[config.mk]
export PLATFORM = asap7
export DESIGN_NAME = guess_round_tracker
export DESIGN_NICKNAME = d
export VERILOG_FILES = /design/src/rtl/guess_round_tracker.sv
export SDC_FILE = /design/constraint.sdc
export NUM_CORES = 1
export LEC_CHECK = 0
export BUFFER_PORTS_ARGS = -buffer_cell BUFx2_ASAP7_75t_R
export CORE_MARGIN = 1.5
export CORE_UTILIZATION = 45
export CORNER = TC
export DETAILED_ROUTE_END_ITERATION = 12
export GPL_TIMING_DRIVEN = 0
export PLACE_DENSITY_LB_ADDON = 0.05
export SLEW_MARGIN = 10
export SYNTH_ARGS = -nofsm -noshare
export SYNTH_HDL_FRONTEND = slang
export SYNTH_SLANG_ARGS = --single-unit
[constraint.sdc]
# times in ps, capacitances in fF
create_clock -name clk -period 360 [get_ports clk]
set_input_delay 72 -clock clk [delete_from_list [all_inputs] [get_ports clk]]
set_output_delay 72 -clock clk [all_outputs]
set_load 3 [all_outputs]
[src/rtl/guess_round_tracker.sv]
// -----------------------------------------------------------------------------
// guess_round_tracker
//
// Front end of the difficulty FSM. It turns the raw confirm button into a
// single-cycle confirm pulse, scores each confirmed guess against the secret
// number, and runs the per-difficulty countdown timer. The round,
// incorrect_guesses and timer outputs are what the FSM uses for its
// difficulty, gameover and win decisions.
//
// Parameters
//   TICKS_PER_SEC  clk cycles per timer second
//   T_DIFF1        seconds loaded when difficulty 1 is entered
//   T_DIFF2        seconds loaded when difficulty 2 is entered
//   T_DIFF3        seconds loaded when difficulty 3 is entered (<= 127)
//
// Ports
//   clk                in   1   system clock
//   restart            in   1   asynchronous active-high reset
//   confirm_btn        in   1   raw confirm button level, asynchronous to clk
//   guess              in  10   player's entered number, 0..999
//   secret             in  10   target number, 0..999
//   diff_timer         in   2   active difficulty: 1/2/3 playing, 0 idle
//   confirm_pulse      out  1   one-cycle pulse per confirm press
//   round              out  3   correct guesses this difficulty, saturates at 7
//   incorrect_guesses  out  3   wrong guesses this difficulty, saturates at 7
//   timer              out  7   seconds left this difficulty, stops at 0
//   guess_correct      out  1   result of the most recent scored guess
// -----------------------------------------------------------------------------
module guess_round_tracker #(
   parameter int TICKS_PER_SEC = 50_000_000,
   parameter int T_DIFF1       = 30,
   parameter int T_DIFF2       = 60,
   parameter int T_DIFF3       = 90
) (
   input  logic       clk,
   input  logic       restart,
   input  logic       confirm_btn,
   input  logic [9:0] guess,
   input  logic [9:0] secret,
   input  logic [1:0] diff_timer,
   output logic       confirm_pulse,
   output logic [2:0] round,
   output logic [2:0] incorrect_guesses,
   output logic [6:0] timer,
   output logic       guess_correct
);

   // A one-cycle second would give $clog2 == 0; keep at least one bit.
   localparam int PW = (TICKS_PER_SEC > 1) ? $clog2(TICKS_PER_SEC) : 1;
   localparam logic [PW-1:0] PRESC_LAST = PW'(TICKS_PER_SEC - 1);

   localparam logic [6:0] LOAD_D1 = 7'(T_DIFF1);
   localparam logic [6:0] LOAD_D2 = 7'(T_DIFF2);
   localparam logic [6:0] LOAD_D3 = 7'(T_DIFF3);

   // Saturating 3-bit increment: counters stop at 7 instead of wrapping.
   function automatic logic [2:0] sat_inc3(input logic [2:0] v);
      return (v == 3'd7) ? v : v + 3'd1;
   endfunction

   // Seconds loaded when a difficulty level is entered.
   function automatic logic [6:0] load_time(input logic [1:0] d);
      logic [6:0] t;
      case (d)
         2'd1:    t = LOAD_D1;
         2'd2:    t = LOAD_D2;
         2'd3:    t = LOAD_D3;
         default: t = 7'd0;
      endcase
      return t;
   endfunction

   logic          s1;
   logic          s2;
   logic          s3;
   logic [1:0]    prev_diff;
   logic [PW-1:0] prescaler;

   logic          diff_change;
   logic          playing;
   logic          time_left;
   logic          score_en;
   logic          match;

   // ---- stage: button synchronizer and edge-detect delay ----
   always_ff @(posedge clk or posedge restart) begin
      if (restart) begin
         s1 <= 1'b0;
         s2 <= 1'b0;
         s3 <= 1'b0;
      end else begin
         s1 <= confirm_btn;
         s2 <= s1;
         s3 <= s2;
      end
   end

   // Rising edge of the synchronized level; both terms are flop outputs so
   // the pulse is glitch-free, and a held button yields a single pulse.
   assign confirm_pulse = s2 & ~s3;

   // ---- stage: decode of difficulty change and scoring qualification ----
   assign playing     = (diff_timer != 2'd0);
   assign time_left   = (timer != 7'd0);
   assign diff_change = (diff_timer != prev_diff) && playing;
   // A difficulty change wins over a coincident press; that press is dropped.
   assign score_en    = confirm_pulse && playing && time_left && !diff_change;
   assign match       = (guess == secret);

   // ---- stage: registered counters, timer and result ----
   always_ff @(posedge clk or posedge restart) begin
      if (restart) begin
         prev_diff         <= 2'd0;
         prescaler         <= '0;
         timer             <= 7'd0;
         round             <= 3'd0;
         incorrect_guesses <= 3'd0;
         guess_correct     <= 1'b0;
      end else begin
         prev_diff <= diff_timer;

         if (diff_change) begin
            round             <= 3'd0;
            incorrect_guesses <= 3'd0;
            guess_correct     <= 1'b0;
            timer             <= load_time(diff_timer);
            prescaler         <= '0;
         end else begin
            if (score_en) begin
               if (match) begin
                  round         <= sat_inc3(round);
                  guess_correct <= 1'b1;
               end else begin
                  incorrect_guesses <= sat_inc3(incorrect_guesses);
                  guess_correct     <= 1'b0;
               end
            end

            // Countdown runs only while playing with time left; at zero the
            // prescaler is left at 0 (it wrapped to 0 on the final second).
            if (playing && time_left) begin
               if (prescaler == PRESC_LAST) begin
                  prescaler <= '0;
                  timer     <= timer - 7'd1;
               end else begin
                  prescaler <= prescaler + 1'b1;
               end
            end
         end
      end
   end

endmodule

* After elaboration in Yosys (flattened, before gate mapping) *
Index checks and enable logic that the tools add are counted.
Widths: inputs -> output; s select.

word-level totals
  input port bits = 25
  output and inout bits = 15
  bits in registers = 45

cells by class
  multiplexer cells = 18
  add/subtract/negate cells = 4
  bitwise operators = 2
  equality and inequality tests = 11
  reductions and logical operators = 15

operator list
  operator               number
  $mux 26                3
  $add 26x1->26 const B  1
  $eq 26x26->1 const B   1
  $mux 3                 8
  $mux 7                 3
  $pmux 7 s3             1
  $eq 10x10->1           1
  $reduce_bool 2->1      5
  $reduce_bool 7->1      1
  $sub 7x1->7 const B    1
  $add 3x1->3 const B    2
  $eq 3x3->1 const B     2
  $ne 2x2->1 const B     3
  $reduce_and 3->1       2
  $logic_and 1x1->1      5
  $eq 2x2->1 const B     2
  $mux 1                 3
  $eq 2x1->1 const B     1
  $ne 2x2->1             1
  $reduce_and 2->1       1
  $and 1x1->1            1
  $logic_not 1->1        1
  $not 1->1              1

* Longest topological paths before layout *
Gate-level depths: netlist (run 1).

  word-level depth = 7
  depth in mapped cells = 7
  gate-level depth less buffers = 5

* Worst setup path before layout (run 1) *
Ideal clock, no wire load.

  path type = flip-flop to flip-flop
  start point = register prescaler[0]
  end point = register prescaler[22]
  path slack = 53.6 ps
  arrival time = 287.4 ps
  cell stages (with the launch flop) = 7
  data required time = 341.0 ps
  setup time = 19.0 ps
  period minus slack after synthesis = 306.4 ps
  cells stage by stage = DFFASRHQNx1 OR4x2 OR3x2 BUFx6f NOR3x1 AND5x1 AO211x2

between the ends
  cells in the longest elaborated chain, start to end = 4
  elaborated cells between the ends (all ways) = 5

ends and longest elaborated chain
  element                                        RTL line  RTL
  from (decl)                                    77        logic [PW-1:0] prescaler;
  from (signal assigned)                         146       prescaler <= prescaler + 1'b1;
  $add 26x1->26 or $eq 26x26->1 (tied branches)  146, 142
  $mux 26 *                                      142       if (prescaler == PRESC_LAST) begin
  $mux 26 *                                      141       if (playing && time_left) begin
  $mux 26 *                                      122       if (diff_change) begin

Every way passes the cells marked *; elsewhere a longest branch is shown, timed or not. The select of a mux whose other input is x is not followed.
A chain may end at the register's enable or synchronous reset.

* Final worst setup path (run 1) *
  start point = register prescaler[0]
  end point = register timer[5]

between the ends
  cells in the longest elaborated chain, start to end = 3

ends and longest elaborated chain
  element                             RTL line  RTL
  $eq 26x26->1                        142
  $reduce_bool 2->1 (no source line)  n/a
  $reduce_and 2->1 (no source line)   n/a
  to (signal assigned)                126       timer <= load_time(diff_timer);
  to (signal assigned)                144       timer <= timer - 7'd1;
  to (decl)                           44        output logic [6:0] timer,

Every way passes these cells.

==> impl_metrics.json, run 1 <==
{
  "p_seq_frac": 0.434,
  "fin_crit_sh": 0.9464,
  "grtUsageTotal": 0.06417,
  "r2r_end": "timer[5]",
  "ys_seq_area_frac": 0.4149,
  "wl_m2_um": 337,
  "status": "complete, no violations",
  "syn-instance-count": 288,
  "syn_area_um2": 41.12,
  "hold_buffers": 0,
  "fin_tns_setup_ps": 0,
  "ys.flop_type": "DFFASRHQNx1",
  "worstMarginPinSlew_ps": 86.27,
  "wl_m3_um": 404,
  "fillCellCount": 503,
  "cts_root_buf": "BUFx2",
  "multi_input_area_um2": 21.88,
  "post_cts_resized": 0,
  "start_util": 0.4713,
  "cp.buffers_inverters": 0,
  "power.internal_mw": 0.1476,
  "postCtsSetupRepairBufs": 0,
  "place.gp.congestion": 0.5468,
  "crit_arrival_ps": 379,
  "ys_types": 35,
  "net-switching-power_mw": 0.08494,
  "drt_pass1_iterations": 2,
  "grt_pass1_vias": 2891,
  "worstPathRequired_ps": 399,
  "ios": 40,
  "swShare": 0.3652,
  "drv_cap": 0,
  "finalSetupViolCount": 0,
  "cp_slowest_cell": "DFFASRHQNx1",
  "crit_cells": 5,
  "die_w_um": 12.56,
  "final_hold_viol_count": 0,
  "skew_ps": 7.334,
  "via_per_inst": 6.875,
  "synthArstFlopShare": 1.000,
  "powerDensity_nw_per_um2": 4762,
  "drive_gt1_frac": 0.3140,
  "synthToLayoutAreaGrowth_pct": 18.79,
  "dp_hpwl_um": 641.2,
  "syn_area_per_cell_um2": 0.1428,
  "rsz0062_at_grt": "false",
  "grt_pass1_wl_mm": 1.378,
  "htree_levels": 2,
  "clkTransAtPathRegs_ps": 44,
  "min_path_cells": 1,
  "ff2ff_setup_slack_ps": 19,
  "worstSetupPathType": "flip-flop to flip-flop",
  "overflow": 0,
  "final_nets": 404,
  "die_h_um": 12.56,
  "final_antenna_net_count": 0,
  "dieArea_um2": 157.7,
  "synth-seq-cells": 45,
  "seq_area_um2": 17.06,
  "power_frac_clock": 0.324,
  "ir_drop_mv": 1.207,
  "grt_max_degree": 29,
  "crit_chain": "OR4x2 -> OR4x1 -> NOR2x1 -> AO21x1 -> AO32x1",
  "port_buffers": 39,
  "cts_sinks": 45,
  "worst-path-max-fanout": 7,
  "r2r-start": "prescaler[0]",
  "first_iter_violations": 58,
  "yosysWarnings": 1,
  "final_cells": 447,
  "crit_family": "simple AND/OR/NAND/NOR gates",
  "m4WireLength_um": 80,
  "drv_slew": 0,
  "hold_start": "confirm_btn",
  "cp-start-kind": "flip-flop",
  "slew_headroom": 0.7304,
  "wirelength_um": 833,
  "clock_path_buffers": 2,
  "drc": 0,
  "num_antenna_cells": 0,
  "hold_path.class": "input port to flip-flop",
  "hold_end": "s1",
  "vias": 3073,
  "whs_ps": 8.218,
  "leakage_nw": 34.20,
  "endpoint_kind": "flip-flop",
  "power.total_mw": 0.2326,
  "coreArea_um2": 87.25,
  "cts_inserted_buffers": 5,
  "rows": 34,
  "post_drt_wl_per_cell_um": 1.864,
  "slowest_delay_ps": 86,
  "fmax_mhz": 2935,
  "power_frac_comb": 0.242,
  "clock_latency_ps": 57,
  "cts_tree": "done",
  "finalCriticalPeriod_ps": 340.7,
  "place_inst": 440,
  "reg2regPathDepth": 5
}
## metrics by stage
stage,cell area (um2),util,setup WS (ps)
final,48.84,0.5598,19.30
after floorplan,43.04,-,53.62
after detailed placement,48.20,0.5525,27.57
after CTS,48.84,0.5598,21.98
after global routing,48.84,0.5598,11.55
after global placement,47.87,0.5486,27.31
## kinds of logic after synthesis
group | Yosys count | synth area share
simple gates | 129 | 0.2986
compound gates | 54 | 0.1635
other cells | 1 | 0.001064
flops | 45 | 0.4149
xor+xnor | 18 | 0.07021
buf+inv | 41 | 0.05177
## worst max-delay path by stage
| stage | end | from |
|---|---|---|
| 2_1_floorplan | prescaler[22] | prescaler[0] |
| 3_3_place_gp | timer[5] | prescaler[0] |
| 3_5_place_dp | timer[5] | prescaler[0] |
| 4_1_cts | timer[5] | prescaler[0] |
| 5_1_grt | timer[5] | prescaler[0] |
| 6_report | timer[5] | prescaler[0] |
## sequential cells by signal, indices dropped and copies added, names as in the netlist
name,cells
prescaler,26
timer,7
incorrect_guesses,3
round,3
prev_diff,2
guess_correct,1
s1,1
s2,1
s3,1
## layout make-up
type	instances	area share
clock buffer	6	0.01164
multi-input combinational	201	0.4481
clock inverter	1	0.001493
tie	45	0.04030
tap	68	0.04060
inverter	33	0.02985
sequential	45	0.3493
buffer	8	0.01403
timing repair buffer	40	0.06478
## cell usage after synthesis (2+ instances only)
master	n	area share
AND2x2	14	0.030
AND3x1	24	0.051
AND4x1	5	0.012
AND5x1	2	0.0057
AO21x1	13	0.028
AO221x1	3	0.011
AO31x2	2	0.011
AO32x1	2	0.0057
AOI21x1	3	0.0085
AOI221x1	2	0.0099
AOI22x1	2	0.0071
BUFx2	5	0.0089
BUFx3	2	0.0043
DFFASRHQNx1	45	0.41
INVx1	33	0.035
NAND2x1	13	0.028
NOR2x1	8	0.017
NOR3x1	3	0.012
OA211x2	7	0.020
OA21x2	4	0.0099
OA31x2	2	0.011
OAI21x1	12	0.034
OR2x2	10	0.021
OR3x1	20	0.043
OR4x1	18	0.045
OR4x2	3	0.0085
OR5x1	7	0.020
XNOR2x2	10	0.039
XOR2x2	8	0.031
## worst register-to-register path, delay by kind of cell, from the launching register on
family          cells  stage delay, ps
flops               1              86
simple gates        3             151
compound gates      2              86
## cell usage in the layout, fill, tap and decap left out, types with 2 or more instances in the layout
cell type     n
BUFx2        49
XNOR2x2      10
OR3x1        20
AND4x1        5
OA211x2       7
NOR2x1        8
DFFASRHQNx1  45
AO31x2        2
OAI21x1      12
OR2x2        10
AOI22x1       2
AND5x1        2
OR5x1         7
OA21x2        4
OR4x2         3
XOR2x2        8
OA31x2        2
AND3x1       24
AO32x1        2
AND2x2       14
INVx1        32
NOR3x1        3
BUFx3         2
AOI221x1      2
TIEHIx1      45
OR4x1        18
AO221x1       3
NAND2x1      13
AOI21x1       3
AO21x1       13
## power groups by stage
stage	combinational, mW	sequential (mW)	clock (mW)
finish	0.0563	0.101	0.0754
global route	0.0598	0.101	0.0804
CTS	0.0567	0.101	0.0762
detailed placement	0.0566	0.104	0
global placement	0.0551	0.104	0
floorplan	0.0416	0.104	0
## routing by layer
layer | vias to the layer above | part of all wire | track usage
M6 | 0 | 0 | 0
M3 | 151 | 0.48 | 0.1292
M7 | - | 0 | 0
M2 | 1735 | 0.40 | 0.1429
M4 | 20 | 0.096 | 0.02749
M5 | 0 | 0.014 | 0.01261
M1 | 1167 | - | -
(Power assumes the default switching activity.)
==> run 2: changes to the inputs <==
- CORE_ASPECT_RATIO: not set -> 1.5
==> impl_metrics.json, run 2 (synthesized netlist as in run 1, its figures left out) <==
{
  "wirelength_um": 849,
  "fillCellCount": 515,
  "htree_levels": 2,
  "cts_inserted_buffers": 5,
  "die_w_um": 10.80,
  "cts_tree": "done",
  "synthToLayoutAreaGrowth_pct": 20.21,
  "overflow": 0,
  "hold_path.class": "input port to flip-flop",
  "power.internal_mw": 0.1584,
  "endpoint_kind": "flip-flop",
  "crit_arrival_ps": 373,
  "ios": 40,
  "port_buffers": 39,
  "drt_pass1_iterations": 2,
  "largest_reg_flops": 26,
  "largestRegisters": "prescaler x26, timer x7",
  "drv_slew": 0,
  "worstPathRequired_ps": 400,
  "leakage_nw": 34.38,
  "powerDensity_nw_per_um2": 4848,
  "dieArea_um2": 158.9,
  "rsz0062_at_grt": "false",
  "crit_chain": "OR4x2 -> OR4x1 -> NOR2x1 -> AO21x1 -> AO32x1",
  "vias": 3043,
  "slew_headroom": 0.7162,
  "power_frac_clock": 0.341,
  "via_per_inst": 6.572,
  "clock_path_buffers": 2,
  "fin_crit_sh": 0.9252,
  "start_util": 0.4663,
  "slowest_delay_ps": 81,
  "worst-path-max-fanout": 7,
  "worstMarginPinSlew_ps": 90.81,
  "grt_pass1_wl_mm": 1.387,
  "cp-start-kind": "flip-flop",
  "net-switching-power_mw": 0.08116,
  "final_cell_mix": "BUFx2 (45), DFFASRHQNx1 (45), TIEHIx1 (45), INVx1 (32), AND3x1 (24)",
  "status": "complete, no violations",
  "final_hold_viol_count": 0,
  "dp_hpwl_um": 662.1,
  "placed_area_um2": 48.67,
  "coreArea_um2": 88.18,
  "postCtsSetupRepairBufs": 0,
  "fin_tns_setup_ps": 0,
  "drv_cap": 0,
  "finish.instance_area_um2": 49.43,
  "cts_root_buf": "BUFx4",
  "post_drt_wl_per_cell_um": 1.834,
  "fmax_mhz": 3003,
  "drc": 0,
  "crit_family": "simple AND/OR/NAND/NOR gates",
  "final_antenna_net_count": 0,
  "p_seq_frac": 0.424,
  "finalCriticalPeriod_ps": 333.1,
  "hold_buffers": 0,
  "num_antenna_cells": 0,
  "cts_sinks": 45,
  "grt_max_degree": 28,
  "grt_pass1_vias": 2964,
  "final_core_util": 0.5605,
  "power_frac_comb": 0.236,
  "grtUsageTotal": 0.06786,
  "post_cts_resized": 0,
  "swShare": 0.3387,
  "die_h_um": 14.71,
  "clock_latency_ps": 57,
  "place.gp.congestion": 0.5334,
  "clkTransAtPathRegs_ps": 24,
  "cp.buffers_inverters": 0,
  "rows": 42,
  "finalSetupViolCount": 0,
  "drive_gt1_frac": 0.3140,
  "worstSetupPathType": "flip-flop to flip-flop",
  "first_iter_violations": 52,
  "final_nets": 404,
  "largest_register": "prescaler",
  "skew_ps": 4.020,
  "ir_drop_mv": 2.202,
  "cp_slowest_cell": "DFFASRHQNx1"
}
==> run 2: final timing paths <==
check / from / endpoint / slack, ps / depth (start not counted)
setup reg to reg: prescaler[0] / timer[5] / 27 / 5
hold reg to reg: s1 / s2 / 48 / 1
min in group asynchronous: restart / prev_diff[1] / 29 / 2
hold / removal: confirm_btn / s1 / 13 / 1
setup / recovery: prescaler[0] / timer[5] / 27 / 5
max in group asynchronous: restart / prescaler[8] / 258 / 3
==> run 2: final cells by class <==
class	instances	area [um2]	share of cell area
multi-input cells	201	21.88	0.4428
flip-flops and latches	45	17.06	0.3451
repair buffers	40	3.164	0.06401
well taps	84	2.449	0.04956
tie cells	45	1.968	0.03982
inverters	33	1.458	0.02950
clock buffers	7	0.7582	0.01534
plain buffers	8	0.6853	0.01386
==> run 2: per-layer routing <==
metal / wire [um] / vias up / share of wire / GRT usage
M3: 454 / 138 / 0.53 / 0.1468
M1: - / 1167 / - / -
M5: 32 / 2 / 0.038 / 0.02288
M6: 0 / 0 / 0 / 0
M4: 62 / 31 / 0.073 / 0.02326
M2: 299 / 1705 / 0.35 / 0.1361
M7: 0 / - / 0 / 0
==> run 2: power groups by stage <==
stage / logic, mW / registers [mW] / clock network [mW]
final: 0.0565 / 0.101 / 0.0816
after global routing: 0.0602 / 0.102 / 0.0878
after CTS: 0.0569 / 0.101 / 0.0839
after detailed placement: 0.0568 / 0.104 / 0
after global placement: 0.0553 / 0.104 / 0
after floorplan: 0.0416 / 0.104 / 0
==> run 2: stage by stage <==
step | instances | power, mW | hold slack (ps) | worst slack, ps
2_1_floorplan | 332 | 0.1453 | 46.63 | 53.62
3_3_place_gp | 455 | 0.1598 | 48.67 | 27.11
3_5_place_dp | 456 | 0.1612 | 49.02 | 25.45
4_1_cts | 463 | 0.2423 | 11.28 | 26.62
5_1_grt | 463 | 0.2499 | 8.552 | 16.87
6_report | 463 | 0.2396 | 13.35 | 26.94
==> run 2: worst reg2reg max path, stage delays in order (launching register included) <==
cell	delay [ps]
DFFASRHQNx1	81
OR4x2	62
OR4x1	51
NOR2x1	35
AO21x1	53
AO32x1	35
